$ cat config.mk
export PLATFORM = asap7
export DESIGN_NAME = debounce_pulse_gen
export DESIGN_NICKNAME = d
export VERILOG_FILES = /design/src/rtl/debounce_pkg.sv /design/src/rtl/debounce_pulse_gen_sync_chain.sv /design/src/rtl/debounce_pulse_gen.sv
export SDC_FILE = /design/constraint.sdc
export NUM_CORES = 1
export LEC_CHECK = 0
export CAP_MARGIN = 20
export CELL_PAD_IN_SITES_DETAIL_PLACEMENT = 1
export CELL_PAD_IN_SITES_GLOBAL_PLACEMENT = 1
export CORE_AREA = 1.5 1.5 5.6 5.8
export CORNER = WC
export CTS_BUF_LIST = BUFx2_ASAP7_75t_R
export CTS_CLUSTER_SIZE = 40
export DETAILED_ROUTE_END_ITERATION = 10
export DIE_AREA = 0 0 7.1 7.3
export DONT_BUFFER_PORTS = 1
export MAX_ROUTING_LAYER = M5
export PLACE_DENSITY_LB_ADDON = 0.1
export RECOVER_POWER = 25
export SLEW_MARGIN = 20
export SYNTH_ARGS = -nofsm -noshare
export SYNTH_HDL_FRONTEND = slang
export SYNTH_SLANG_ARGS = --single-unit
$ cat constraint.sdc
# times in ps, capacitances in fF
create_clock -name clk -period 680 [get_ports clk]
set_input_delay 68 -clock clk [delete_from_list [all_inputs] [get_ports clk]]
set_output_delay 68 -clock clk [all_outputs]
set_load 2 [all_outputs]
$ cat src/rtl/debounce_pkg.sv
// Shared types and constants for the debounce / pulse-generator block.
package debounce_pkg;

  typedef enum logic [1:0] {
    IDLE_LO   = 2'd0,
    CHK_HI    = 2'd1,
    STABLE_HI = 2'd2,
    CHK_LO    = 2'd3
  } state_e;

  localparam int unsigned GLITCH_CNT_W = 8;
  localparam logic [GLITCH_CNT_W-1:0] GLITCH_CNT_MAX = 8'hFF;

endpackage

$ cat src/rtl/debounce_pulse_gen_sync_chain.sv
// Multi-flop synchroniser for an asynchronous single-bit input; q is the last stage.
module sync_chain #(
  parameter int unsigned SYNC_STAGES = 2
) (
  input  logic clk,
  input  logic rst,
  input  logic d,
  output logic q
);

  logic [SYNC_STAGES-1:0] chain;

  always_ff @(posedge clk or posedge rst) begin
    if (rst) begin
      chain <= '0;
    end else begin
      chain <= {chain[SYNC_STAGES-2:0], d};
    end
  end

  assign q = chain[SYNC_STAGES-1];

endmodule

$ cat src/rtl/debounce_pulse_gen.sv
// Synchronise, debounce and edge-detect a bouncy input; one-cycle pulse per debounced rise.
// Optional rejected-glitch counter enabled by defining DEBOUNCE_GLITCH_CNT_EN.
module debounce_pulse_gen
  import debounce_pkg::*;
#(
  parameter int unsigned SYNC_STAGES     = 2,
  parameter int unsigned DEBOUNCE_CYCLES = 16
) (
  input  logic clk,
  input  logic rst,
  input  logic raw_in,
  input  logic enable,
  output logic pulse_out,
  output logic level_out
`ifdef DEBOUNCE_GLITCH_CNT_EN
  ,
  output logic [GLITCH_CNT_W-1:0] glitch_cnt
`endif
);

  localparam int unsigned CNT_W = $clog2(DEBOUNCE_CYCLES + 1);
  localparam logic [CNT_W-1:0] CNT_LAST = CNT_W'(DEBOUNCE_CYCLES - 1);

  logic             sync_q;
  state_e           state_q, state_d;
  logic [CNT_W-1:0] cnt_q, cnt_d;
  logic             level_d;
  logic             pulse_d;

  sync_chain #(
    .SYNC_STAGES(SYNC_STAGES)
  ) u_sync (
    .clk(clk),
    .rst(rst),
    .d  (raw_in),
    .q  (sync_q)
  );

  always_ff @(posedge clk or posedge rst) begin
    if (rst) begin
      state_q   <= IDLE_LO;
      cnt_q     <= '0;
      level_out <= 1'b0;
      pulse_out <= 1'b0;
    end else begin
      state_q   <= state_d;
      cnt_q     <= cnt_d;
      level_out <= level_d;
      pulse_out <= pulse_d;
    end
  end

  // Disabling drops any in-progress check back to the stable state it came from.
  always_comb begin
    state_d = state_q;
    cnt_d   = cnt_q;
    level_d = level_out;
    pulse_d = 1'b0;
    unique case (state_q)
      IDLE_LO: begin
        if (enable && sync_q) begin
          state_d = CHK_HI;
          cnt_d   = CNT_W'(1);
        end
      end
      CHK_HI: begin
        if (!enable || !sync_q) begin
          state_d = IDLE_LO;
          cnt_d   = '0;
        end else if (cnt_q == CNT_LAST) begin
          state_d = STABLE_HI;
          cnt_d   = '0;
          level_d = 1'b1;
          pulse_d = 1'b1;
        end else begin
          cnt_d = cnt_q + CNT_W'(1);
        end
      end
      STABLE_HI: begin
        if (enable && !sync_q) begin
          state_d = CHK_LO;
          cnt_d   = CNT_W'(1);
        end
      end
      CHK_LO: begin
        if (!enable || sync_q) begin
          state_d = STABLE_HI;
          cnt_d   = '0;
        end else if (cnt_q == CNT_LAST) begin
          state_d = IDLE_LO;
          cnt_d   = '0;
          level_d = 1'b0;
        end else begin
          cnt_d = cnt_q + CNT_W'(1);
        end
      end
      default: begin
        state_d = IDLE_LO;
        cnt_d   = '0;
        level_d = 1'b0;
      end
    endcase
  end

`ifdef DEBOUNCE_GLITCH_CNT_EN
  logic glitch_c;

  assign glitch_c = enable && (((state_q == CHK_HI) && !sync_q) ||
                               ((state_q == CHK_LO) &&  sync_q));

  // Saturating count of aborted qualifications.
  always_ff @(posedge clk or posedge rst) begin
    if (rst) begin
      glitch_cnt <= '0;
    end else if (glitch_c && (glitch_cnt != GLITCH_CNT_MAX)) begin
      glitch_cnt <= glitch_cnt + GLITCH_CNT_W'(1);
    end
  end
`endif

endmodule
Yosys cells after proc, flatten, opt, wreduce, memory -nomap -nowiden
Cells that the tools add are included.

word-level totals
  register bits = 11
  logic and storage cells = 50

cells by class
  $add $sub $neg = 1
  equality and inequality tests = 12
  multiplexer cells = 21
  reductions and logical operators = 11

operators by type and width
  operator                                             number
  two-way mux 5 bit                                    5
  one-hot mux 5 bit (4 select lines)                   1
  two-way mux 2 bit                                    6
  != test 2 bit, second input constant                 6
  one-hot mux 2 bit (4 select lines)                   1
  two-way mux 1 bit                                    7
  != test 3 bit, second input constant                 2
  adder 5 x 1 -> 5 bit, second input constant          1
  equality test 5 x 4 -> 1 bit, second input constant  1
  AND reduction 5 bit                                  1
  equality test 2 bit, second input constant           2
  AND reduction 4 bit                                  1
  equality test 2 x 1 -> 1 bit, second input constant  1
  logical AND 1 bit                                    2
  logical NOT 1 bit                                    2
  logical NOT 2 bit                                    1
  logical OR 1 bit                                     2
  one-hot mux 1 bit (2 select lines)                   1
  AND reduction 2 bit                                  1
  nonzero test 2 bit                                   1

Logic depth before layout (Yosys ltp)
Gate-level depths: netlist (run 1).

  depth in word-level cells = 4
  depth in mapped cells = 5

Hierarchy
Synthesis (run 1) repeated with hierarchy kept, for this count alone.

unflattened totals
  cell total of the unflattened synthesis = 58
  area total of the unflattened synthesis = 8.121 um^2

by module, submodules not included
  module              instances  cells an instance  area each (um^2)  seq. area each (um^2)
  debounce_pulse_gen  1          52                 7.100             3.412
  sync_chain          1          6                  1.021             0.758

Worst setup path before layout (run 1)
No wires, ideal clock.

  path kind = register to register
  start = reg cnt_q[0]
  end = reg state_q[1]
  library setup time = 37.8 ps
  arrival time = 292.2 ps
  required time = 642.2 ps
  slack = 350.0 ps
  cell stages (with the launch flop) = 5
  buffers on the path = 0
  clock period less this slack = 330.0 ps
  cells stage by stage = DFFASRHQNx1 > OR3x1 > OR3x1 > OR3x1 > AOI21x1

on the way
  word-level cells in the longest chain between the ends = 3
  elaborated cells on any way between the ends = 4
  classes of those cells = eq/ne: 3; reduce/logical: 1

ends and longest elaborated chain
  item                                    line                                                text
  from (decl)                             debounce_pulse_gen.sv:26                            logic [CNT_W-1:0] cnt_q, cnt_d;
  from (signal assigned)                  debounce_pulse_gen.sv:47                            cnt_q <= cnt_d;
  equality test 5 x 4 -> 1 bit *          debounce_pulse_gen.sv:70, debounce_pulse_gen.sv:89
  != test 3 bit (no source line)          --
  AND reduction 4 bit (no source line) *  --
  to (signal assigned)                    debounce_pulse_gen.sv:46                            state_q <= state_d;
  to (decl)                               debounce_pulse_gen.sv:25                            state_e state_q, state_d;

Mark *: on every way between the ends. The rest lies on a longest branch, timed or not.
A chain may end at the register's enable or synchronous reset.

Worst setup path in the final report (run 1)
Same ends and word-level chain as after synthesis.

==> impl_metrics.env, run 1 <==
export IMPL_die_area_um2=51.8
export IMPL_groute_usage_overall_pct=4.26
export IMPL_cp_slowest_cell="DFFASRHQNx1_ASAP7_75t_R"
export IMPL_final_design_area_no_fill_um2=9.10
export IMPL_design_core_area_um2=16.4
export IMPL_syn_avg_cell_area_um2=0.152
export IMPL_htree_num_levels=1
export IMPL_gp_congestion=0.480
export IMPL_ir_worst_vdd_v=0.000595
export IMPL_status="complete, no violations"
export IMPL_period_share_pct=51.1
export IMPL_max_freq_ghz=2.88
export IMPL_number_of_iterations_in_the_first_detailed_routing_pass=2
export IMPL_clock_latency_late_sink_ps=59
export IMPL_timing_max_slew_rel_slack_pct=56.1
export IMPL_dpl_worst_slack_ps=336
export IMPL_worst_path_max_fanout=5
export IMPL_synthesized_area_fraction_occupied_by_ao_oa_aoi_and_oai_cells_pct=14.2
export IMPL_multi_input_area_um2=2.81
export IMPL_total_power_divided_by_cell_area_nw_per_um2=2630
export IMPL_final_seq_area_um2=4.17
export IMPL_worstReg2RegStart="cnt_q[0]$_DFFE_PP0P_"
export IMPL_tritoncts="done"
export IMPL_critPathBufInv=0
export IMPL_finalSetupViolCount=0
export IMPL_grt_start_max_net_pins=12
export IMPL_family_with_the_most_delay_on_the_worst_path="simple AND/OR/NAND/NOR gates"
export IMPL_fin_tns_setup_ps=0
export IMPL_synth_adder_area_share_pct=0
export IMPL_final_layout_size_suffix_gt1_share_pct=17.5
export IMPL_finalHoldViolCount=0
export IMPL_avgRoutedWirePerCell_um=1.28
export IMPL_xor_xnor_portion_of_the_synthesized_cell_area_pct=4.41
export IMPL_design_portCount=6
export IMPL_seq_area_frac_synth_pct=54.8
export IMPL_clock_pin_transition_on_the_worst_setup_and_hold_timing_paths_ps=32
export IMPL_synth_ff_latch_count=11
export IMPL_synth_simple_gate_area_share_pct=18.4
export IMPL_setup_worst_path_end="state_q[1]$_DFFE_PP0P_"
export IMPL_grt_overflow=0
export IMPL_m3RoutedLength_um=57
export IMPL_finalNetCount=68
export IMPL_cp_cell_sequence="OR3x1 -> OR3x1 -> OR3x1 -> AOI21x1"
export IMPL_worstPathRequired_ps=709
export IMPL_yosys_cell_types_count=21
export IMPL_reg2reg_slack_ps=332
export IMPL_timing_critical_path_arrival_ps=376
export IMPL_ant_nets=0
export IMPL_cts_root_buf="BUFx2_ASAP7_75t_R"
export IMPL_critical_path_startpoint_type="flop"
export IMPL_area_delta_synth_final_pct=19.5
export IMPL_place_detailed_instances=88
export IMPL_numClockSinks=11
export IMPL_first_iter_violations=14
export IMPL_total_setup_buffers_inserted_after_cts=0
export IMPL_fp_row_count=15
export IMPL_synth_comb_area_leader="simple AND/OR/NAND/NOR gates"
export IMPL_cap_viol_max_count=0
export IMPL_final_setup_worst_slack_ps=332
export IMPL_fin_worst_skew_ps=4.16
export IMPL_setup_worst_path_start="cnt_q[0]$_DFFE_PP0P_"
export IMPL_final_instance_count_without_filler_cells=93
export IMPL_yosys_warns=1
export IMPL_drt_m2_wl_um=44
export IMPL_reg2reg_to="state_q[1]$_DFFE_PP0P_"
export IMPL_start_util_pct=46.4
export IMPL_cp_depth=4
export IMPL_cts_path_max_buffers=2
export IMPL_setup_repair_after_global_routing_missed_its_margin="false"
export IMPL_max_stage_delay_ps=119
export IMPL_routed_m4_length_um=11
export IMPL_critical_path_endpoint_type="flop"
export IMPL_detail_route_drc_violations=0
export IMPL_num_vias=471
export IMPL_placement_cell_area_um2=8.73
export IMPL_netlist_area_um2=7.61
export IMPL_post_cts_resized_instances=0
export IMPL_worst_slew_pin_transition_ps=141
export IMPL_wirelength_um=119
export IMPL_dp_hpwl_um=90.5
export IMPL_synthCells=50
export IMPL_floorplan_die_width_um=7.10
export IMPL_slew_violations=0
export IMPL_via_count_of_the_first_global_routing_pass=444
export IMPL_power_leakage_uw=0.0734
export IMPL_die_height_um=7.30
export IMPL_hold_class="in2reg"
export IMPL_drt_vias_per_instance=5.06
export IMPL_number_of_cell_instances_on_the_worst_register_to_register_path=4
export IMPL_final_period_minus_worst_setup_slack_ps=348
export IMPL_numCtsBuffers=3
export IMPL_fillers=122
export IMPL_worstSetupPathType="reg2reg"
export IMPL_crit_top_cell="OR3x1_ASAP7_75t_R"
export IMPL_port_buffers=0
export IMPL_grt_first_pass_wirelength_um=202
export IMPL_num_antenna_cells=0
-- per-stage QoR --
stage	util (%)	hold WS, ps	total power (uW)
2_1_floorplan	-	49.1	14.4
3_3_place_gp	53.2	49.2	14.5
3_5_place_dp	53.2	49.2	14.5
4_1_cts	55.5	6.49	24.0
5_1_grt	55.5	1.84	25.0
6_report	55.5	6.72	23.9
-- per-layer routing --
layer | GRT usage [%] | vias to the layer above | part of all wire, %
M4 | 1.22 | 7 | 9.2
M5 | 1.87 | 0 | 5.0
M1 | - | 178 | -
M3 | 5.93 | 24 | 48
M7 | - | - | 0
M6 | - | 0 | 0
M2 | 7.06 | 262 | 37
-- cells in the mapped netlist --
library cell,count,area (um2)
BUFx2_ASAP7_75t_R,1,0.0729
NOR2x1_ASAP7_75t_R,1,0.0875
AO21x1_ASAP7_75t_R,2,0.175
XOR2x1_ASAP7_75t_R,1,0.175
XNOR2x2_ASAP7_75t_R,1,0.160
AND4x2_ASAP7_75t_R,1,0.117
OA21x2_ASAP7_75t_R,1,0.102
INVx1_ASAP7_75t_R,9,0.394
AND3x1_ASAP7_75t_R,2,0.175
NAND2x1_ASAP7_75t_R,1,0.0875
AOI21x1_ASAP7_75t_R,2,0.233
DFFASRHQNx1_ASAP7_75t_R,11,4.17
OAI21x1_ASAP7_75t_R,3,0.350
OA211x2_ASAP7_75t_R,1,0.117
AO21x2_ASAP7_75t_R,1,0.102
OR3x1_ASAP7_75t_R,6,0.525
AND5x1_ASAP7_75t_R,1,0.117
OR4x1_ASAP7_75t_R,2,0.204
TIEHIx1_ASAP7_75t_R,1,0.0437
AND2x2_ASAP7_75t_R,1,0.0875
BUFx5_ASAP7_75t_R,1,0.117
-- power by group --
part,leakage (uW),internal (uW),switching (uW)
combinational,0.0461,1.27,1.55
clock,0.00377,4.63,4.86
sequential,0.0235,10.7,0.842
-- cell usage in the layout, fill, tap and decap left out --
master / Yosys / final
TIEHIx1_ASAP7_75t_R: 1 / 11
OAI21x1_ASAP7_75t_R: 3 / 3
NOR2x1_ASAP7_75t_R: 1 / 1
DFFASRHQNx1_ASAP7_75t_R: 11 / 11
AO21x2_ASAP7_75t_R: 1 / 1
AND4x2_ASAP7_75t_R: 1 / 1
XNOR2x2_ASAP7_75t_R: 1 / 1
AND3x1_ASAP7_75t_R: 2 / 2
OA21x2_ASAP7_75t_R: 1 / 1
AND5x1_ASAP7_75t_R: 1 / 1
OR3x1_ASAP7_75t_R: 6 / 6
AOI21x1_ASAP7_75t_R: 2 / 2
INVx1_ASAP7_75t_R: 9 / 9
NAND2x1_ASAP7_75t_R: 1 / 1
AO21x1_ASAP7_75t_R: 2 / 2
OR4x1_ASAP7_75t_R: 2 / 2
XOR2x1_ASAP7_75t_R: 1 / 1
OA211x2_ASAP7_75t_R: 1 / 1
AND2x2_ASAP7_75t_R: 1 / 1
BUFx2_ASAP7_75t_R: 1 / 5
-- timing repair --
item | in CTS | in global routing
hold endpoints to repair | 1 | 0
endpoints found under the setup margin | 0 | 0
hold buffers | 1 | 0
-- cell type report --
cell class | instances | share of cell area [%]
multi-input combinational | 27 | 30.9
tie | 11 | 5.29
tap | 30 | 9.62
sequential | 11 | 45.8
inverter | 9 | 4.33
clock buffer | 4 | 3.21
timing repair buffer | 1 | 0.801
-- kinds of logic after synthesis --
group,after synthesis
buffers and inverters,11
AND/OR/NAND/NOR,15
XOR/XNOR,2
AO/OA/AOI/OAI,10
other,1
flip-flops,11
-- flip-flops by register name, indices dropped and copies added (netlist names) --
| signal | cells |
|---|---|
| cnt_q | 5 |
| state_q | 2 |
| u_sync.chain | 2 |
| level_out | 1 |
| pulse_out | 1 |
-- worst min-delay path by stage --
stage,start,to,depth (start not counted)
final,raw_in,u_sync.chain[0]$_DFF_PP0_,1
after CTS,raw_in,u_sync.chain[0]$_DFF_PP0_,1
after global placement,raw_in,u_sync.chain[0]$_DFF_PP0_,0
after detailed placement,raw_in,u_sync.chain[0]$_DFF_PP0_,0
after global routing,raw_in,u_sync.chain[0]$_DFF_PP0_,1
after floorplan,raw_in,u_sync.chain[0]$_DFF_PP0_,0
Note: power is estimated with default switching activity, not from simulation.
==> inputs of run 2 (changes only) <==
Settings changed: ABC_AREA set to 1, CORE_AREA 1.5 1.5 5.6 5.8 to unset, CORE_MARGIN set to 1.5, CORE_UTILIZATION set to 50, DIE_AREA 0 0 7.1 7.3 to unset.
Clock period 680 ps to 335 ps, I/O delays scaled along.
==> impl_metrics.env, run 2 <==
export IMPL_htree_num_levels=1
export IMPL_yosysTopAreaCell="DFFASRHQNx1_ASAP7_75t_R"
export IMPL_numCtsBuffers=3
export IMPL_worstPathRequired_ps=366
export IMPL_groute_usage_overall_pct=5.83
export IMPL_timing_critical_path_arrival_ps=352
export IMPL_fp_row_count=15
export IMPL_status="complete, no violations"
export IMPL_wirelength_um=157
export IMPL_leading_post_synthesis_cells_by_cell_area="DFFASRHQNx1_ASAP7_75t_R 45%, NOR2x2_ASAP7_75t_R 7.9%, NAND2x1_ASAP7_75t_R 5.7%"
export IMPL_regMostFlops="cnt_q"
export IMPL_final_period_minus_worst_setup_slack_ps=321
export IMPL_max_freq_ghz=3.11
export IMPL_number_of_cell_instances_on_the_worst_register_to_register_path=6
export IMPL_first_iter_violations=8
export IMPL_utilization_pct=68.6
export IMPL_floorplan_die_width_um=7.30
export IMPL_final_seq_area_um2=4.17
export IMPL_synth_top_area_share_pct=45.2
export IMPL_avgRoutedWirePerCell_um=1.30
export IMPL_finalHoldViolCount=0
export IMPL_syn_avg_cell_area_um2=0.146
export IMPL_cap_viol_max_count=0
export IMPL_final_instance_count_without_filler_cells=121
export IMPL_design_core_area_um2=17.3
export IMPL_synth_ff_latch_count=11
export IMPL_largest_reg_flops=5
export IMPL_fin_worst_skew_ps=3.71
export IMPL_synth_common_cells="11 x DFFASRHQNx1_ASAP7_75t_R, 8 x INVx1_ASAP7_75t_R, 6 x NAND2x1_ASAP7_75t_R"
export IMPL_num_vias=578
export IMPL_num_antenna_cells=0
export IMPL_dp_hpwl_um=129
export IMPL_yosys_warns=1
export IMPL_reg2reg_slack_ps=14
export IMPL_worstReg2RegStart="state_q[1]$_DFFE_PP0P_"
export IMPL_worst_path_max_fanout=5
export IMPL_port_buffers=0
export IMPL_synthCells=63
export IMPL_cts_path_max_buffers=2
export IMPL_async_flop_share_pct=100
export IMPL_final_setup_worst_slack_ps=13.8
export IMPL_most_common_cell_in_the_synthesized_netlist="DFFASRHQNx1_ASAP7_75t_R"
export IMPL_finalNetCount=96
export IMPL_setup_worst_path_end="level_out$_DFFE_PP0P_"
export IMPL_dpl_worst_slack_ps=6.32
export IMPL_design_portCount=6
export IMPL_netlist_area_um2=9.23
export IMPL_number_of_iterations_in_the_first_detailed_routing_pass=3
export IMPL_finalSetupViolCount=0
export IMPL_worstSetupPathType="reg2reg"
export IMPL_final_design_area_no_fill_um2=11.9
export IMPL_worst_slew_pin_transition_ps=142
export IMPL_timing_max_slew_rel_slack_pct=55.6
export IMPL_placement_cell_area_um2=11.1
export IMPL_gp_congestion=0.515
export IMPL_die_height_um=7.30
export IMPL_seq_area_frac_synth_pct=45.2
export IMPL_detail_route_drc_violations=0
export IMPL_drt_vias_per_instance=4.78
export IMPL_synth_top_flop_cell="DFFASRHQNx1_ASAP7_75t_R"
export IMPL_fin_tns_setup_ps=0
export IMPL_final_common_cell="BUFx2_ASAP7_75t_R"
export IMPL_yosys_cell_types_count=20
export IMPL_die_area_um2=53.2
export IMPL_grt_start_max_net_pins=12
export IMPL_grt_overflow=0
export IMPL_reg2reg_to="level_out$_DFFE_PP0P_"
export IMPL_clock_latency_late_sink_ps=59
export IMPL_critical_path_endpoint_type="flop"
export IMPL_ant_nets=0
export IMPL_power_leakage_uw=0.105
export IMPL_final_layout_size_suffix_gt1_share_pct=41.8
export IMPL_critical_path_startpoint_type="flop"
export IMPL_layout_top_registers="cnt_q x5, state_q x2, u_sync.chain x2"
export IMPL_place_detailed_instances=110
export IMPL_layout_cells_most_common_list="18 x BUFx2_ASAP7_75t_R, 11 x DFFASRHQNx1_ASAP7_75t_R, 11 x TIEHIx1_ASAP7_75t_R"
export IMPL_post_cts_resized_instances=0
export IMPL_fillers=144
export IMPL_clock_pin_transition_on_the_worst_setup_and_hold_timing_paths_ps=31
export IMPL_start_util_pct=53.4
export IMPL_slew_violations=0
export IMPL_tritoncts="done"
export IMPL_numClockSinks=11
export IMPL_grt_first_pass_wirelength_um=281
export IMPL_setup_worst_path_start="state_q[1]$_DFFE_PP0P_"
export IMPL_cts_root_buf="BUFx2_ASAP7_75t_R"
export IMPL_hold_class="in2async"
export IMPL_area_delta_synth_final_pct=28.4
export IMPL_multi_input_area_um2=4.29
export IMPL_total_power_divided_by_cell_area_nw_per_um2=9690
export IMPL_via_count_of_the_first_global_routing_pass=612
export IMPL_period_share_pct=95.9
export IMPL_ir_worst_vdd_v=0.00233
-- run 2: layout make-up --
type	instances	share of cell area [%]
inverters	14	6.15
repair buffers	14	8.61
tie cells	11	4.06
well taps	30	7.38
flip-flops and latches	11	35.2
multi-input cells	37	36.2
clock buffers	4	2.46
-- run 2: worst min path at each step --
| stage | from | end | slack (ps) | cells after the start |
|---|---|---|---|---|
| finish | rst | cnt_q[4]$_DFFE_PP0P_ | 5 | 2 |
| global route | rst | cnt_q[2]$_DFFE_PP0P_ | 7 | 2 |
| CTS | rst | state_q[1]$_DFFE_PP0P_ | 5 | 2 |
| detailed placement | raw_in | u_sync.chain[0]$_DFF_PP0_ | 15 | 0 |
| global placement | raw_in | u_sync.chain[0]$_DFF_PP0_ | 15 | 0 |
| floorplan | raw_in | u_sync.chain[0]$_DFF_PP0_ | 15 | 0 |
-- run 2: power by group --
group | internal (uW) | switching, uW | total, uW
sequential | 30.4 | 6.05 | 36.5
combinational | 26.0 | 33.1 | 59.2
clock | 9.39 | 9.80 | 19.2
-- run 2: cells by family after synthesis --
logic type / synth area share [%]
other: 0.474
XOR/XNOR: 3.48
buffers and inverters: 7.90
AO/OA/AOI/OAI: 16.1
flip-flops: 45.2
AND/OR/NAND/NOR: 26.9
-- run 2: what timing repair did --
item,4_1_cts,5_1_grt
setup buffers,0,3
hold endpoints to repair,12,0
setup endpoints to repair,0,4
hold buffers,4,0
-- run 2: through the flow --
step,power [uW],hold slack (ps)
CTS,112,4.54
finish,115,4.84
global route,120,6.87
global placement,91.8,14.7
detailed placement,92.9,14.8
floorplan,82.0,14.6
-- run 2: worst max-delay path, stage by stage, from the launching register on --
cell                     delay (ps)
DFFASRHQNx1_ASAP7_75t_R         121
NAND2x1_ASAP7_75t_R              41
NOR2x2_ASAP7_75t_R               34
NOR2x2_ASAP7_75t_R               29
INVx1_ASAP7_75t_R                19
NAND2x1_ASAP7_75t_R              17
AO21x2_ASAP7_75t_R               31
-- run 2: routing by layer --
metal  GRT usage (%)  routed length, um  vias to the layer above
M6                 -                  0                        0
M3              9.51                 87                       13
M4              1.46                  7                        8
M2              8.60                 56                      321
M5              2.15                  6                        0
M1                 -                  -                      236
M7                 -                  0                        -
==> inputs of run 3 (changes only) <==
Settings changed: CELL_PAD_IN_SITES_DETAIL_PLACEMENT 1 to 0.
==> impl_metrics.env, run 3 (synthesis results as in run 2) <==
export IMPL_status="complete, no violations"
export IMPL_layout_top_registers="cnt_q x5, state_q x2, u_sync.chain x2"
export IMPL_die_height_um=7.30
export IMPL_gp_congestion=0.515
export IMPL_p_clk_share_pct=16.6
export IMPL_m3RoutedLength_um=72
export IMPL_worst_slew_pin_transition_ps=150
export IMPL_power_leakage_uw=0.104
export IMPL_setup_repair_after_global_routing_missed_its_margin="false"
export IMPL_port_buffers=0
export IMPL_htree_num_levels=1
export IMPL_wirelength_um=140
export IMPL_max_freq_ghz=3.11
export IMPL_period_share_pct=95.9
export IMPL_timing_max_slew_rel_slack_pct=53.2
export IMPL_cts_root_buf="BUFx2_ASAP7_75t_R"
export IMPL_die_area_um2=53.2
export IMPL_via_count_of_the_first_global_routing_pass=577
export IMPL_ant_nets=0
export IMPL_detail_route_drc_violations=0
export IMPL_design_core_area_um2=17.3
export IMPL_total_power_divided_by_cell_area_nw_per_um2=9550
export IMPL_grt_first_pass_wirelength_um=240
export IMPL_finalHoldViolCount=0
export IMPL_clock_latency_late_sink_ps=61
export IMPL_final_common_cell="BUFx2_ASAP7_75t_R"
export IMPL_final_layout_size_suffix_gt1_share_pct=41.1
export IMPL_psw_uw=49.5
export IMPL_tritoncts="done"
export IMPL_fin_worst_skew_ps=6.02
export IMPL_fp_row_count=15
export IMPL_finalNetCount=95
export IMPL_first_iter_violations=17
export IMPL_timing_critical_path_arrival_ps=359
export IMPL_critical_path_endpoint_type="flop"
export IMPL_largest_reg_flops=5
export IMPL_num_antenna_cells=0
export IMPL_start_util_pct=53.4
export IMPL_cp_slowest_cell="DFFASRHQNx1_ASAP7_75t_R"
export IMPL_finalSetupViolCount=0
export IMPL_floorplan_die_width_um=7.30
export IMPL_family_with_the_most_delay_on_the_worst_path="simple AND/OR/NAND/NOR gates"
export IMPL_grt_overflow=0
export IMPL_critPathBufInv=1
export IMPL_worst_path_max_fanout=5
export IMPL_design_portCount=6
export IMPL_max_stage_delay_ps=123
export IMPL_ir_worst_vdd_v=0.00314
export IMPL_worstSetupPathType="reg2reg"
export IMPL_fin_tns_setup_ps=0
export IMPL_final_period_minus_worst_setup_slack_ps=321
export IMPL_power_share_sequential_pct=32.5
export IMPL_cap_viol_max_count=0
export IMPL_grt_start_max_net_pins=12
export IMPL_number_of_iterations_in_the_first_detailed_routing_pass=2
export IMPL_worstPathRequired_ps=373
export IMPL_cts_path_max_buffers=2
export IMPL_layout_cells_most_common_list="16 x BUFx2_ASAP7_75t_R, 11 x DFFASRHQNx1_ASAP7_75t_R, 11 x TIEHIx1_ASAP7_75t_R"
export IMPL_drt_vias_per_instance=4.93
export IMPL_cp_cell_sequence="NAND2x1 -> NOR2x2 -> NOR2x2 -> INVx1 -> NAND2x1 -> AO21x2"
export IMPL_slew_violations=0
export IMPL_cellInternalPower_uw=62.8
export IMPL_clock_pin_transition_on_the_worst_setup_and_hold_timing_paths_ps=37
export IMPL_power_frac_comb_pct=51.0
export IMPL_groute_usage_overall_pct=4.89
export IMPL_numCtsBuffers=3
export IMPL_area_delta_synth_final_pct=27.5
export IMPL_total_power_uw=112
export IMPL_regMostFlops="cnt_q"
export IMPL_post_cts_resized_instances=0
export IMPL_avgRoutedWirePerCell_um=1.17
export IMPL_critical_path_startpoint_type="flop"
export IMPL_dp_hpwl_um=106
export IMPL_drt_m2_wl_um=53
export IMPL_hold_class="in2async"
export IMPL_numClockSinks=11
export IMPL_routed_m4_length_um=8
export IMPL_num_vias=591
export IMPL_swShare_pct=44.0
run 3: routing by layer:
metal | global-route usage (%) | part of all wire, %
M7 | - | 0
M6 | - | 0
M2 | 7.74 | 38
M3 | 7.30 | 51
M4 | 1.46 | 5.7
M5 | 1.90 | 3.6
run 3: final timing paths:
path                                      startpoint                         to  slack (ps)  cells after the start
setup / recovery              state_q[1]$_DFFE_PP0P_      level_out$_DFFE_PP0P_          14                      6
hold / removal                                   rst     state_q[0]$_DFFE_PP0P_           2                      2
setup reg to reg              state_q[1]$_DFFE_PP0P_      level_out$_DFFE_PP0P_          14                      6
hold reg to reg            u_sync.chain[0]$_DFF_PP0_  u_sync.chain[1]$_DFF_PP0_          72                      1
max in group asynchronous                        rst       cnt_q[0]$_DFFE_PP0P_         293                      2
min in group clk                              raw_in  u_sync.chain[0]$_DFF_PP0_          22                      3
run 3: area by class of cell:
type / count / area (um2)
Sequential cell: 11 / 4.17
Timing Repair Buffer: 13 / 0.948
Clock inverter: 1 / 0.0583
Tie cell: 11 / 0.481
Inverter: 14 / 0.729
Fill cell: 102 / 5.51
Tap cell: 30 / 0.875
Multi-Input combinational cell: 37 / 4.29
Clock buffer: 3 / 0.219
run 3: power groups by stage:
| stage | Combinational, uW | Clock, uW | Sequential (uW) |
|---|---|---|---|
| 2_1_floorplan | 43.3 | 0 | 38.7 |
| 3_3_place_gp | 54.7 | 0 | 37.2 |
| 3_5_place_dp | 55.0 | 0 | 37.4 |
| 4_1_cts | 56.0 | 18.5 | 36.8 |
| 5_1_grt | 60.0 | 19.9 | 36.7 |
| 6_report | 57.2 | 18.6 | 36.5 |
run 3: metrics by stage:
step                std cells  util [%]  area [um2]  worst slack (ps)  hold slack (ps)
finish                    120      68.1        11.8              13.8             1.91
global route              120      68.1        11.8              2.86             3.01
CTS                       118      67.3        11.6              7.93             3.06
detailed placement        110      64.0        11.1              9.63             14.7
global placement          110      64.0        11.1              12.8             14.7
floorplan                  73         -        9.67              15.5             14.6
run 3: repair_timing:
action | 4_1_cts | 5_1_grt
endpoints found under the setup margin | 0 | 2
hold buffers | 4 | 0
setup buffers | 0 | 2
hold endpoints to repair | 12 | 0
